### src/rtl/set_bit_index_iterator_pkg.sv
// Shared types and helpers for the set-bit index iterator.
package set_bit_index_iterator_pkg;

    typedef enum logic {
        IDLE = 1'b0,
        EMIT = 1'b1
    } iter_state_t;

    localparam int DEFAULT_WORD_WIDTH = 8;

    // Index must hold 0..w inclusive; w itself flags an all-zero word.
    function automatic int calc_index_width(input int w);
        return $clog2(w + 1);
    endfunction

    localparam int DEFAULT_INDEX_WIDTH = calc_index_width(DEFAULT_WORD_WIDTH);

endpackage

### src/rtl/set_bit_index_iterator_lsb.sv
// Combinational lowest-set-bit finder: one-hot isolate, then encode to binary.
module lowest_set_bit_index
    import set_bit_index_iterator_pkg::*;
#(
    parameter int WORD_WIDTH  = DEFAULT_WORD_WIDTH,
    parameter int INDEX_WIDTH = calc_index_width(WORD_WIDTH)
) (
    input  logic [WORD_WIDTH-1:0]  i_word,
    output logic [INDEX_WIDTH-1:0] o_index,
    output logic                   o_zero,
    output logic [WORD_WIDTH-1:0]  o_onehot
);

    logic [WORD_WIDTH-1:0] w_onehot;

    // Two's-complement trick leaves only the rightmost 1.
    assign w_onehot = i_word & (~i_word + 1'b1);
    assign o_onehot = w_onehot;
    assign o_zero   = (i_word == '0);

    // One-hot to binary; an empty word reports WORD_WIDTH.
    always_comb begin
        o_index = '0;
        for (int i = 0; i < WORD_WIDTH; i++) begin
            if (w_onehot[i]) begin
                o_index = INDEX_WIDTH'(i);
            end
        end
        if (o_zero) begin
            o_index = INDEX_WIDTH'(WORD_WIDTH);
        end
    end

endmodule

### src/rtl/set_bit_index_iterator.sv
// Accepts a bitmask and emits the index of each set bit, one per cycle.
//   state | meaning
//   IDLE  | waiting for a word, input_ready high
//   EMIT  | presenting indices from the residual word
module set_bit_index_iterator
    import set_bit_index_iterator_pkg::*;
#(
    parameter int WORD_WIDTH    = DEFAULT_WORD_WIDTH,
    parameter bit SCAN_FROM_MSB = 1'b0,
    localparam int INDEX_WIDTH  = calc_index_width(WORD_WIDTH)
) (
    input  logic                   i_clock,
    input  logic                   i_clear,
    input  logic [WORD_WIDTH-1:0]  i_input_word,
    input  logic                   i_input_valid,
    output logic                   o_input_ready,
    output logic [INDEX_WIDTH-1:0] o_output_index,
    output logic                   o_output_last,
    output logic                   o_output_empty,
    output logic                   o_output_valid,
    input  logic                   i_output_ready
);

    iter_state_t r_state;
    iter_state_t w_state_next;

    logic [WORD_WIDTH-1:0]  r_residual;
    logic [WORD_WIDTH-1:0]  w_scan_word;
    logic [WORD_WIDTH-1:0]  w_scan_mask;
    logic [WORD_WIDTH-1:0]  w_emit_mask;
    logic [WORD_WIDTH-1:0]  w_remaining;
    logic [INDEX_WIDTH-1:0] w_scan_index;
    logic [INDEX_WIDTH-1:0] w_emit_index;
    logic                   w_zero;
    logic                   w_last;
    logic                   w_in_hs;
    logic                   w_out_hs;

    // MSB-first reuses the LSB finder on a bit-reversed word.
    always_comb begin
        w_scan_word = '0;
        w_emit_mask = '0;
        for (int i = 0; i < WORD_WIDTH; i++) begin
            if (SCAN_FROM_MSB) begin
                w_scan_word[i] = r_residual[WORD_WIDTH-1-i];
                w_emit_mask[i] = w_scan_mask[WORD_WIDTH-1-i];
            end else begin
                w_scan_word[i] = r_residual[i];
                w_emit_mask[i] = w_scan_mask[i];
            end
        end
    end

    lowest_set_bit_index #(
        .WORD_WIDTH  (WORD_WIDTH),
        .INDEX_WIDTH (INDEX_WIDTH)
    ) u_lsb (
        .i_word   (w_scan_word),
        .o_index  (w_scan_index),
        .o_zero   (w_zero),
        .o_onehot (w_scan_mask)
    );

    // Map the reversed-domain index back; the empty code stays WORD_WIDTH.
    always_comb begin
        if (SCAN_FROM_MSB && !w_zero) begin
            w_emit_index = INDEX_WIDTH'(WORD_WIDTH - 1) - w_scan_index;
        end else begin
            w_emit_index = w_scan_index;
        end
    end

    assign w_remaining = r_residual & ~w_emit_mask;
    assign w_last      = (w_remaining == '0);
    assign w_in_hs     = i_input_valid & o_input_ready;
    assign w_out_hs    = o_output_valid & i_output_ready;

    // State register.
    always_ff @(posedge i_clock) begin
        if (i_clear) begin
            r_state <= IDLE;
        end else begin
            r_state <= w_state_next;
        end
    end

    // Next-state logic; a new word arriving on the final handshake keeps us in EMIT.
    always_comb begin
        w_state_next = r_state;
        case (r_state)
            IDLE: if (w_in_hs) w_state_next = EMIT;
            EMIT: if (w_out_hs && w_last && !w_in_hs) w_state_next = IDLE;
            default: w_state_next = IDLE;
        endcase
    end

    // Outputs are forced to zero outside EMIT so idle/reset values are clean.
    always_comb begin
        o_output_valid = 1'b0;
        o_output_index = '0;
        o_output_last  = 1'b0;
        o_output_empty = 1'b0;
        o_input_ready  = 1'b1;
        if (r_state == EMIT) begin
            o_output_valid = 1'b1;
            o_output_index = w_emit_index;
            o_output_last  = w_last;
            o_output_empty = w_zero;
            o_input_ready  = i_output_ready & w_last;
        end
    end

    // Residual: load on input handshake, otherwise drop the emitted bit.
    always_ff @(posedge i_clock) begin
        if (i_clear) begin
            r_residual <= '0;
        end else if (w_in_hs) begin
            r_residual <= i_input_word;
        end else if (w_out_hs) begin
            r_residual <= w_remaining;
        end
    end

endmodule

### config.mk
export PLATFORM = asap7
export DESIGN_NAME = set_bit_index_iterator
export DESIGN_NICKNAME = d
export VERILOG_FILES = /design/src/rtl/set_bit_index_iterator_pkg.sv /design/src/rtl/set_bit_index_iterator_lsb.sv /design/src/rtl/set_bit_index_iterator.sv
export SDC_FILE = /design/constraint.sdc
export NUM_CORES = 1
export LEC_CHECK = 0
export BUFFER_PORTS_ARGS = -buffer_cell BUFx2_ASAP7_75t_R
export CAP_MARGIN = 20
export CORE_UTILIZATION = 46
export CORNER = WC
export CTS_CLUSTER_DIAMETER = 8
export CTS_CLUSTER_SIZE = 30
export DETAILED_ROUTE_END_ITERATION = 10
export PLACE_DENSITY_LB_ADDON = 0.2
export SLEW_MARGIN = 15
export SYNTH_ARGS = -nofsm -noshare
export SYNTH_HDL_FRONTEND = slang
export SYNTH_SLANG_ARGS = --single-unit
### constraint.sdc
# times in ps, capacitances in fF
create_clock -name i_clock -period 365 [get_ports i_clock]
set_input_delay 18.25 -clock i_clock [delete_from_list [all_inputs] [get_ports i_clock]]
set_output_delay 18.25 -clock i_clock [all_outputs]
set_load 0.5 [all_outputs]
# After elaboration in Yosys (flattened, before gate mapping)

Index checks and enable logic that the tools add are counted.

Reduce and logical (&&, ||, !) cells: 6
Multiplexer cells: 18
$add $sub $neg: 1
Bitwise gates (word level): 8

Operators with widths:

| kind                                                          | number |
|---|---|
| 8-bit AND                                                     | 2 |
| 8-bit zero test                                               | 2 |
| 8-bit two-way mux                                             | 2 |
| 8-bit NOT                                                     | 2 |
| 3-bit two-way mux                                             | 4 |
| 8-bit by 1-bit adder with 8-bit output, second input constant | 1 |
| 4-bit two-way mux                                             | 2 |
| 1-bit two-way mux                                             | 7 |
| 2-bit two-way mux                                             | 2 |
| 1-bit AND                                                     | 3 |
| 1-bit logical AND                                             | 2 |
| 1-bit one-hot mux with 2 select lines                         | 1 |
| 2-bit nonzero test                                            | 1 |
| 1-bit zero test                                               | 1 |
| 1-bit NOT                                                     | 1 |

Bits in registers: 9
Input bits: 12

# Logic depth before layout (Yosys ltp)

Gate-level depths: netlist (run 1).

Word-level depth: 13
Mapped depth: 7

# Hierarchy

Synthesis (run 1) repeated with hierarchy kept, for this count alone.

Cell total of the unflattened synthesis: 123
Area, all modules: 13.384 µm²

By module, submodules not included:

| module                 | area each (µm²) | cells each | times used |
|---|---|---|---|
| set_bit_index_iterator | 10.979          | 95         | 1 |
| lowest_set_bit_index   | 2.406           | 28         | 1 |

# Worst setup path after synthesis (run 1)

OpenSTA, ideal clock, no wires.

Path type: reg2reg
Start point: register r_residual[0]
End point: register r_residual[5]
Path slack: -42.1 ps
Stages on the path, launching flop included: 7
Library setup time: 29.9 ps
Data arrival time: 377.2 ps
Path through: DFFHQNx1 -> OA211x2 -> OA21x2 -> OA221x2 -> AND2x4 -> OR4x1 -> AOI21x1

Word-level cells in the longest chain between the ends: 10
Elaborated cells on any way between the ends: 12
Those cells by class: 1 x add/sub; 3 x mux; 6 x bitwise; 2 x reduce/logical

Ends and longest elaborated chain:

| element                                                 | RTL line                         | RTL |
|---|---|---|
| start: declaration                                      | set_bit_index_iterator.sv:27     | `logic [WORD_WIDTH-1:0] r_residual;` |
| start signal: assignment                                | set_bit_index_iterator.sv:118    | `r_residual <= i_input_word;` |
| start signal: assignment                                | set_bit_index_iterator.sv:120    | `r_residual <= w_remaining;` |
| 8-bit NOT                                               | set_bit_index_iterator_lsb.sv:17 | `assign w_onehot = i_word & (~i_word + 1'b1);` |
| 8-bit by 1-bit adder with 8-bit output                  | set_bit_index_iterator_lsb.sv:17 |  |
| 8-bit AND                                               | set_bit_index_iterator_lsb.sv:17 |  |
| 8-bit NOT                                               | set_bit_index_iterator.sv:73     | `assign w_remaining = r_residual & ~w_emit_mask;` |
| 8-bit AND (*)                                           | set_bit_index_iterator.sv:73     |  |
| 8-bit zero test                                         | set_bit_index_iterator.sv:74     | `assign w_last = (w_remaining == '0);` |
| 1-bit AND                                               | set_bit_index_iterator.sv:109    | `o_input_ready = i_output_ready & w_last;` |
| 1-bit two-way mux                                       | set_bit_index_iterator.sv:104    | `if (r_state == EMIT) begin` |
| 1-bit AND                                               | set_bit_index_iterator.sv:75     | `assign w_in_hs = i_input_valid & o_input_ready;` |
| 8-bit two-way mux or 2-bit nonzero test (tied branches) | --                               |  |

Every way passes the cells marked *; elsewhere a longest branch is shown, timed or not. The select of a mux whose other input is x is not followed.
A chain may end at the register's enable or synchronous reset.

# Worst setup path after layout (run 1)

Start point: register r_residual[0]
End point: output port o_output_index[0]

Word-level cells in the longest chain between the ends: 12
Elaborated cells on any way between the ends: 13
Those cells by class: 1 x add/sub; 9 x mux; 2 x bitwise; 1 x reduce/logical

Ends and longest elaborated chain:

| element                                | RTL line                         | RTL |
|---|---|---|
| 8-bit NOT                              | set_bit_index_iterator_lsb.sv:17 |  |
| 8-bit by 1-bit adder with 8-bit output | set_bit_index_iterator_lsb.sv:17 |  |
| 8-bit AND                              | set_bit_index_iterator_lsb.sv:17 |  |
| 1-bit two-way mux                      | set_bit_index_iterator_lsb.sv:25 | `if (w_onehot[i]) begin` |
| 2-bit two-way mux (2 in a row)         | set_bit_index_iterator_lsb.sv:25 |  |
| 3-bit two-way mux (4 in a row)         | set_bit_index_iterator_lsb.sv:25 |  |
| 4-bit two-way mux (*)                  | set_bit_index_iterator_lsb.sv:29 | `if (o_zero) begin` |
| 4-bit two-way mux (*)                  | set_bit_index_iterator.sv:104    |  |
| end: declaration                       | set_bit_index_iterator.sv:17     | `output logic [INDEX_WIDTH-1:0] o_output_index,` |

Every way passes the cells marked *; elsewhere a longest branch is shown, timed or not.

==> flow_metrics.tcl, run 1 <==
set metrics [dict create \
    cts_buffers 3 \
    dp_slack_ps -31.91 \
    rsz0062_at_grt "true" \
    ys_seq_area_share_pct 28.13 \
    skew_ps 3.458 \
    routabilityCongestion 0.4755 \
    die_w_microns 6.503 \
    dominantRegCellSynth "DFFHQNx1" \
    synth_compound_area_share_pct 29.84 \
    drcViolationCount 0 \
    grt_pass1_wl_microns 376 \
    path_class "flop to primary output" \
    min_path_type "primary input to flop" \
    firstDrtPassIters 3 \
    die_y_microns 6.503 \
    clock_latency_ps 58 \
    design_area_sq_um 14.32 \
    synth_comb_area_leader "simple AND/OR/NAND/NOR gates" \
    worst_pin_slew_ps 85.96 \
    slew_violations 0 \
    crit_path_start_kind "flop" \
    dpl.cell_count 141 \
    vias 919 \
    ff_latch_area_sq_um 2.624 \
    synth_adder_area_share_pct 0 \
    cts_max_level 1 \
    synth.avg_cell_area_sq_um 0.1196 \
    powerDensity_nw_per_um2 5743 \
    cts_sinks 9 \
    whs_path_depth 4 \
    first_iter_violations 5 \
    grt_max_degree 10 \
    nets 143 \
    initial_core_util_pct 48.78 \
    violations "negative setup slack" \
    routedWlPerCell_microns 1.364 \
    total_power_uw 82.23 \
    coreArea_sq_um 19.13 \
    syn_to_final_growth_pct 53.44 \
    final-hold-violation-count 0 \
    wl_microns 221 \
    final_cell_count_no_fill 162 \
    syn-num-nets 90 \
    syn_area_sq_um 9.331 \
    portBuffers 19 \
    ys_warn_count 1 \
    worst_slack_ps -70.40 \
    min_period_ps 435.4 \
    synthCells 78 \
    fillers 120 \
    cts_root_buf "BUFx2" \
    grt-ovfl-total 0 \
    cp_max_fo 5 \
    hpwl_microns 154.8 \
    status "finished, violations left" \
    endpoint_kind "primary output" \
    drtAntennaViolNets 0 \
    fmax_mhz 2297 \
    die_area_sq_um 42.29 \
    slew_headroom_pct 73.14 \
    ios 20 \
    synth_xor_area_share_pct 0 \
    rr_worst_depth 7 \
    worst_ep_required_time_ps 347 \
    irDropWorstVdd_mv 2.210 \
    placed_area_sq_um 12.52 \
    async_flop_share_pct 0 \
    synthSimpleGateAreaFrac_pct 35.00 \
    clockBufferDepth 2 \
    multi_input_area_sq_um 6.109 \
    maxCapViolCount 0 \
    track_usage_pct 7.005 \
    ys_types 20 \
    cp_slowest_stage_delay_ps 99 \
    first_global_vias 965 \
    cts_tree "done" \
    antennaDiodeCount 0 \
    cellLeakagePower_nw 176.6 \
    vias_per_cell 5.673 \
    cp_slowest_cell "DFFHQNx1" \
    synth_seq_cells 9 \
    setup_viol 15 \
    critPathArrivalTime_ps 417 \
    rows 16 \
    drive_above_1_share_pct 55.38 \
    finalCritPeriodShare_pct 119.3 \
    clk_pin_slew_ps 30 \
    cp_cell_sequence "AND4x2 > AND3x4 > BUFx6f > AND3x1 > AO21x1 > AND2x2 > BUFx3" \
]
-- cell usage after synthesis (3+ instances only) --
library cell   n  share of area (%)
INVx1          5                2.3
OR4x1          4                4.4
BUFx2          4                3.1
OR3x1          4                3.8
NAND2x1       11                 10
AND2x2         6                5.6
DFFHQNx1       9                 28
AO21x1         8                7.5
AND3x1         4                3.8
OA211x2        3                3.8
AOI21x1        9                 11
-- logic make-up after synthesis --
family,count (synthesis)
compound gates,25
simple gates,34
buf+inv,10
flops,9
-- final timing paths --
kind,from,end,slack [ps]
max,r_residual[0]$_SDFFE_PP0P_,o_output_index[0],-70
min,i_input_valid,r_state$_SDFF_PP0_,17
max reg2reg,r_residual[0]$_SDFFE_PP0P_,r_residual[1]$_SDFFE_PP0P_,-58
min reg2reg,r_state$_SDFF_PP0_,r_state$_SDFF_PP0_,135
-- registers in the layout (all words and copies together), names as in the netlist --
signal	count
r_state	1
r_residual	8
-- cell usage in the layout, fill, tap and decap left out, drive strengths merged, types with 3 or more instances in the layout --
cell type	count
AND4	3
OA211	3
INV	5
NAND2	11
AOI21	9
AND3	5
BUF	57
OR3	4
AO21	8
OR4	4
AND2	7
DFFHQN	9
-- critical path: cells and delay by family, from the launching register on --
family,cells,cell delay (ps)
flops,1,99
compound gates,1,26
simple gates,4,185
buf+inv,2,49
-- per-stage QoR --
stage               setup TNS, ps  util, %  hold WS, ps
finish                     -747.1    74.85        16.63
detailed placement         -218.3    65.47        56.67
CTS                        -683.7    74.85        15.78
global route               -899.1    74.85        15.73
floorplan                  -295.0        -        25.27
global placement           -184.3    65.47        56.38
-- where the power goes --
part	switching (mW)	total [mW]	internal, mW
logic	0.0156	0.0377	0.0219
clock network	0.00859	0.0172	0.00862
registers	0.00186	0.0273	0.0254
total	0.0260	0.0822	0.0560
-- layer usage --
metal,track usage [%],vias to the layer above,wire [microns]
M1,-,384,-
M4,2.700,13,21
M7,0,-,0
M5,2.971,0,8
M2,12.83,477,77
M3,15.43,45,114
M6,0,0,0
-- final cells by class --
class                      count  area share (%)
timing repair buffer          53           28.92
multi-input combinational     59           42.67
tap                           32           6.517
sequential                     9           18.33
inverter                       5           1.527
clock buffer                   4           2.037
-- timing repair --
| item | CTS | global route |
|---|---|---|
| endpoints found under the setup margin | 15 | 15 |
| gates resized for setup | 12 | 0 |
| endpoints found under the hold margin | 9 | 0 |
| pin swaps | 14 | 5 |
| setup buffers | 7 | 0 |
| hold buffers | 10 | 0 |
No activity file was read; power rests on OpenSTA's default activity.
==> run 2, diff against run 1 <==
--- a/config.mk
+++ b/config.mk
@@ -12,6 +12,7 @@
 export CTS_CLUSTER_DIAMETER = 8
 export CTS_CLUSTER_SIZE = 30
 export DETAILED_ROUTE_END_ITERATION = 10
+export MAX_ROUTING_LAYER = M5
 export PLACE_DENSITY_LB_ADDON = 0.2
 export SLEW_MARGIN = 15
 export SYNTH_ARGS = -nofsm -noshare
==> run 2 against run 1 <==
  * The run still ends with negative setup slack unresolved
  * Utilization grew 0.38 points
  * Global-route usage is 2.5 points higher
  * Wire length grew 6.3%
  * Clock power hardly changed
  * Largest cell class unchanged
==> flow_metrics.tcl, run 2 (synthesis gave the netlist of run 1 again) <==
set metrics [dict create \
    vias 918 \
    multi_input_area_sq_um 6.109 \
    holdCritStartpoint "i_clear" \
    firstDrtPassIters 4 \
    dr_wl_m3_microns 122 \
    portBuffers 19 \
    powerDensity_nw_per_um2 5744 \
    largest_register_ffs 8 \
    rr_worst_depth 7 \
    first_iter_violations 6 \
    fmax_mhz 2237 \
    nets 144 \
    cp_cell_sequence "AND4x2 > AND3x4 > BUFx6f > AND3x1 > AO21x1 > AND2x2 > BUFx3" \
    grt-ovfl-total 0 \
    layout_common_cells "BUFx2 (47), NAND2x1 (10), AOI21x1 (9), BUFx3 (9), DFFHQNx1 (9)" \
    final_common_cell "BUFx2" \
    total_power_uw 82.67 \
    cts_tree "done" \
    crit_buf_inv 2 \
    finalCritPeriodShare_pct 122.5 \
    hpwl_microns 156.2 \
    reg_top3 "r_residual: 8 flops, r_state: 1 flops" \
    track_usage_pct 9.460 \
    drtAntennaViolNets 0 \
    coreArea_sq_um 19.13 \
    rsz0062_at_grt "true" \
    initial_core_util_pct 48.78 \
    min_period_ps 447.1 \
    skew_ps 3.718 \
    slew_violations 0 \
    vias_per_cell 5.632 \
    maxCapViolCount 0 \
    min_path_type "primary input to flop" \
    cts_sinks 9 \
    top_layer_used "M5" \
    routedWlPerCell_microns 1.442 \
    drive_above_1_share_pct 55.73 \
    top_register "r_residual" \
    ios 20 \
    die_area_sq_um 42.29 \
    whs_path_depth 2 \
    first_global_vias 979 \
    wl_microns 235 \
    worstReg2RegEnd "r_residual[5]$_SDFFE_PP0P_" \
    grt_max_degree 10 \
    cp_slowest_cell "DFFHQNx1" \
    violations "negative setup slack" \
    irDropWorstVdd_mv 2.051 \
    grt_pass1_wl_microns 387 \
    cts_root_buf "BUFx2" \
    status "finished, violations left" \
    routabilityCongestion 0.5244 \
    worst_ep_required_time_ps 347 \
    clk_pin_slew_ps 30 \
    path_delay_family "simple AND/OR/NAND/NOR gates" \
    drt-m2-wl_microns 79 \
    cp_slowest_stage_delay_ps 104 \
    clockBufferDepth 2 \
    worst_slack_ps -82.10 \
    fin_tns_setup_ps -919.0 \
    clock_latency_ps 58 \
    cellLeakagePower_nw 178.7 \
    syn_to_final_growth_pct 54.22 \
    slew_headroom_pct 72.08 \
    critPathArrivalTime_ps 429 \
    fillers 101 \
    path_class "flop to primary output" \
    cp_max_fo 5 \
    ff_latch_area_sq_um 2.624 \
    endpoint_kind "primary output" \
    drcViolationCount 0 \
    antennaDiodeCount 0 \
    final_core_util_pct 75.23 \
    cts_max_level 1 \
    die_w_microns 6.503 \
    r2r_setup_slack_ps -69 \
    rows 16 \
    reg2reg_from "r_residual[1]$_SDFFE_PP0P_" \
    crit_path_start_kind "flop" \
    dpl.cell_count 142 \
    dr_wl_m4_microns 19 \
    final-hold-violation-count 0 \
    cts_buffers 3 \
    setup_viol 15 \
    final_cell_count_no_fill 163 \
    hold-path-endpoint "r_residual[0]$_SDFFE_PP0P_" \
    die_y_microns 6.503 \
    worst_pin_slew_ps 89.33 \
]
run 2: cell type report:
type | instances | share of cell area, %
Timing Repair Buffer | 54 | 29.28
Tap cell | 32 | 6.484
Clock buffer | 4 | 2.026
Inverter | 5 | 1.520
Sequential cell | 9 | 18.24
Multi-Input combinational cell | 59 | 42.45
run 2: worst max path at each step:
stage	slack [ps]	start	endpoint	cells past startpoint
2_1_floorplan	-42	r_residual[0]$_SDFFE_PP0P_	r_residual[5]$_SDFFE_PP0P_	6
3_3_place_gp	-28	r_residual[2]$_SDFFE_PP0P_	r_residual[3]$_SDFFE_PP0P_	6
3_5_place_dp	-32	r_residual[3]$_SDFFE_PP0P_	r_residual[2]$_SDFFE_PP0P_	6
4_1_cts	-67	r_residual[2]$_SDFFE_PP0P_	o_output_index[0]	7
5_1_grt	-92	r_residual[2]$_SDFFE_PP0P_	o_output_index[0]	7
6_report	-82	r_residual[2]$_SDFFE_PP0P_	o_output_index[0]	7
run 2: power by group:
| part | leakage, nW | internal, mW | total [mW] | switching [mW] |
|---|---|---|---|---|
| logic | 150 | 0.0224 | 0.0381 | 0.0156 |
| registers | 24.8 | 0.0255 | 0.0275 | 0.00207 |
| clock network | 3.77 | 0.00862 | 0.0170 | 0.00837 |
| total | 179 | 0.0565 | 0.0827 | 0.0260 |
run 2: metal layers:
layer  global-route usage (%)  up-vias
M1                          -      386
M5                      3.791        0
M2                      13.08      461
M6                          -        0
M7                          -        -
M4                      2.700       18
M3                      15.73       53
run 2: repair_timing:
action / CTS / global route
setup buffers: 6 / 3
hold endpoints to repair: 9 / 0
pin swaps: 14 / 6
hold buffers: 9 / 0
resized for setup: 12 / 1
setup endpoints to repair: 15 / 15
run 2: worst reg2reg max path, stage delays in order (launching register included):
cell	delay, ps
DFFHQNx1	102
OA211x2	74
OA21x2	39
OA221x2	51
BUFx3	31
AND2x4	34
OR4x1	61
AOI21x1	20
run 2: metrics by stage:
stage | hold slack [ps] | worst slack [ps] | cell area, sq um
after floorplan | 25.27 | -41.95 | 9.346
after global placement | 56.41 | -27.52 | 12.60
after detailed placement | 57.12 | -32.29 | 12.60
after CTS | 2.280 | -66.69 | 14.24
after global routing | 0.2731 | -91.64 | 14.39
final | 1.908 | -82.10 | 14.39
==> run 3, diff against run 2 <==
--- a/config.mk
+++ b/config.mk
@@ -9,6 +9,7 @@
 export CAP_MARGIN = 20
 export CORE_UTILIZATION = 46
 export CORNER = WC
+export CTS_BUF_LIST = BUFx16f_ASAP7_75t_R
 export CTS_CLUSTER_DIAMETER = 8
 export CTS_CLUSTER_SIZE = 30
 export DETAILED_ROUTE_END_ITERATION = 10
==> run 3 against run 2 <==
  * The run still ends with negative setup slack unresolved
  * Sequential share of layout area decreased by 0.092 points
  * Hold slack improved by 5.2 ps
  * Setup slack improved by 24 ps
  * Critical path depth unchanged
  * Sequential power about the same
  * Register-to-register slack improved by 17 ps
  * Largest cell class unchanged
  * Largest power group is now clock
==> flow_metrics.tcl, run 3 (synthesis gave the netlist of run 1 again) <==
set metrics [dict create \
    grt-ovfl-total 0 \
    drcViolationCount 0 \
    cp_max_fo 5 \
    critPathArrivalTime_ps 405 \
    clock_power_share_pct 46.8 \
    drt-m2-wl_microns 82 \
    largest_register_ffs 8 \
    vias_per_cell 5.708 \
    layout_common_cells "BUFx2 (33), NAND2x1 (10), BUFx3 (10), AOI21x1 (9), DFFHQNx1 (9)" \
    holdCritStartpoint "i_input_valid" \
    fillers 93 \
    vias 879 \
    violations "negative setup slack" \
    rsz0062_at_grt "true" \
    status "finished, violations left" \
    cts_hold_buf 0 \
    rows 16 \
    endpoint_kind "primary output" \
    ff_latch_area_sq_um 2.624 \
    ios 20 \
    top_register "r_residual" \
    routedWlPerCell_microns 1.435 \
    cts_max_level 1 \
    reg_top3 "r_residual: 8 flops, r_state: 1 flops" \
    hpwl_microns 156.2 \
    cts_sinks 9 \
    first_global_vias 926 \
    clockBufferDepth 2 \
    slew_headroom_pct 71.94 \
    worst_pin_slew_ps 89.78 \
    track_usage_pct 9.120 \
    final_cell_count_no_fill 154 \
    cp_slowest_stage_delay_ps 93 \
    fmax_mhz 2364 \
    grt_pass1_wl_microns 372 \
    slew_violations 0 \
    reg2reg_from "r_residual[2]$_SDFFE_PP0P_" \
    first_iter_violations 8 \
    skew_ps 1.185 \
    die_w_microns 6.503 \
    final_common_cell "BUFx2" \
    min_period_ps 423.0 \
    maxCapViolCount 0 \
    nets 135 \
    grt_max_degree 10 \
    final-hold-violation-count 0 \
    dr_wl_m4_microns 10 \
    setup.worst_path.start "r_residual[0]$_SDFFE_PP0P_" \
    clock_latency_ps 48 \
    irDropWorstVdd_mv 3.685 \
    power_frac_seq_pct 22.9 \
    powerDensity_nw_per_um2 8382 \
    finalCritPeriodShare_pct 115.9 \
    min_path_type "primary input to flop" \
    drtAntennaViolNets 0 \
    die_y_microns 6.503 \
    portBuffers 19 \
    firstDrtPassIters 3 \
    fin_tns_setup_ps -533.6 \
    whs_ps 7.135 \
    p_sw_uw 29.46 \
    multi_input_area_sq_um 6.109 \
    worst_ep_required_time_ps 347 \
    dr_wl_m3_microns 117 \
    path_class "flop to primary output" \
    p_int_uw 91.58 \
    routabilityCongestion 0.5244 \
    syn_to_final_growth_pct 55.00 \
    drive_above_1_share_pct 51.64 \
    cts_buffers 3 \
    pwr-share-comb_pct 30.3 \
    cellLeakagePower_nw 189.3 \
    coreArea_sq_um 19.13 \
    cts_root_buf "BUFx16f" \
    dpl.cell_count 142 \
    cts_tree "done" \
    initial_core_util_pct 48.78 \
    die_area_sq_um 42.29 \
    setup_viol 15 \
    cp_cell_sequence "AND4x2 > AND3x4 > BUFx6f > AND3x1 > AO21x1 > AND2x2 > BUFx3" \
    antennaDiodeCount 0 \
    cp_slowest_cell "DFFHQNx1" \
    wl_microns 221 \
    swShare_pct 24.30 \
    clk_pin_slew_ps 11 \
    worst_slack_ps -57.97 \
    crit_path_start_kind "flop" \
]
## run 3: cell count changes in the layout (fill, tap and decap cells not counted)
| cell | delta |
|---|---|
| BUFx16f | +3 |
| BUFx3 | +1 |
| BUFx2 | -14 |
| INVx1 | +1 |
## run 3: area by class of cell
cell class	instances	area share [%]
Multi-Input combinational cell	59	42.24
Inverter	5	1.512
Timing Repair Buffer	45	24.70
Clock inverter	1	0.3024
Sequential cell	9	18.15
Tap cell	32	6.452
Clock buffer	3	6.653
## run 3: worst paths after layout
| kind | endpoint | slack (ps) | depth (start not counted) |
|---|---|---|---|
| worst min-delay path | r_state$_SDFF_PP0_ | 7 | 3 |
| worst min register to register | r_state$_SDFF_PP0_ | 131 | 3 |
| worst max register to register | r_residual[7]$_SDFFE_PP0P_ | -51 | 9 |
| worst max-delay path | o_output_index[0] | -58 | 7 |
## run 3: stage by stage
stage / util, % / setup slack (ps) / area [sq um] / power [mW]
global route: 75.61 / -67.85 / 14.46 / 0.1242
global placement: 65.85 / -27.52 / 12.60 / 0.05929
finish: 75.61 / -57.97 / 14.46 / 0.1212
floorplan: - / -41.95 / 9.346 / 0.04971
detailed placement: 65.85 / -32.29 / 12.60 / 0.05958
CTS: 74.77 / -54.88 / 14.30 / 0.1199
## run 3: power by group through the flow
stage / sequential [mW] / combinational, mW / clock, mW
floorplan: 0.0290 / 0.0207 / 0
global placement: 0.0281 / 0.0312 / 0
detailed placement: 0.0282 / 0.0314 / 0
CTS: 0.0277 / 0.0354 / 0.0568
global route: 0.0279 / 0.0381 / 0.0582
finish: 0.0278 / 0.0367 / 0.0567
## run 3: layer usage
layer  vias to the layer above  share of wire [%]  GRT usage, %
M1                         368                  -             -
M2                         456                 37         13.08
M3                          42                 53         15.58
M4                          13                4.5         1.800
M5                           0                4.5         3.381
M6                           0                  0             -
M7                           -                  0             -
## run 3: critical path, delay by kind of cell (launching register included)
family / cells / cell delay (ps)
compound gates: 1 / 27
simple gates: 4 / 187
flops: 1 / 93
buf+inv: 2 / 48
## run 3: timing repair
action | in CTS | in global routing
endpoints found under the setup margin | 15 | 15
setup buffers | 6 | 3
pin swaps | 16 | 9
gates resized for setup | 13 | 2
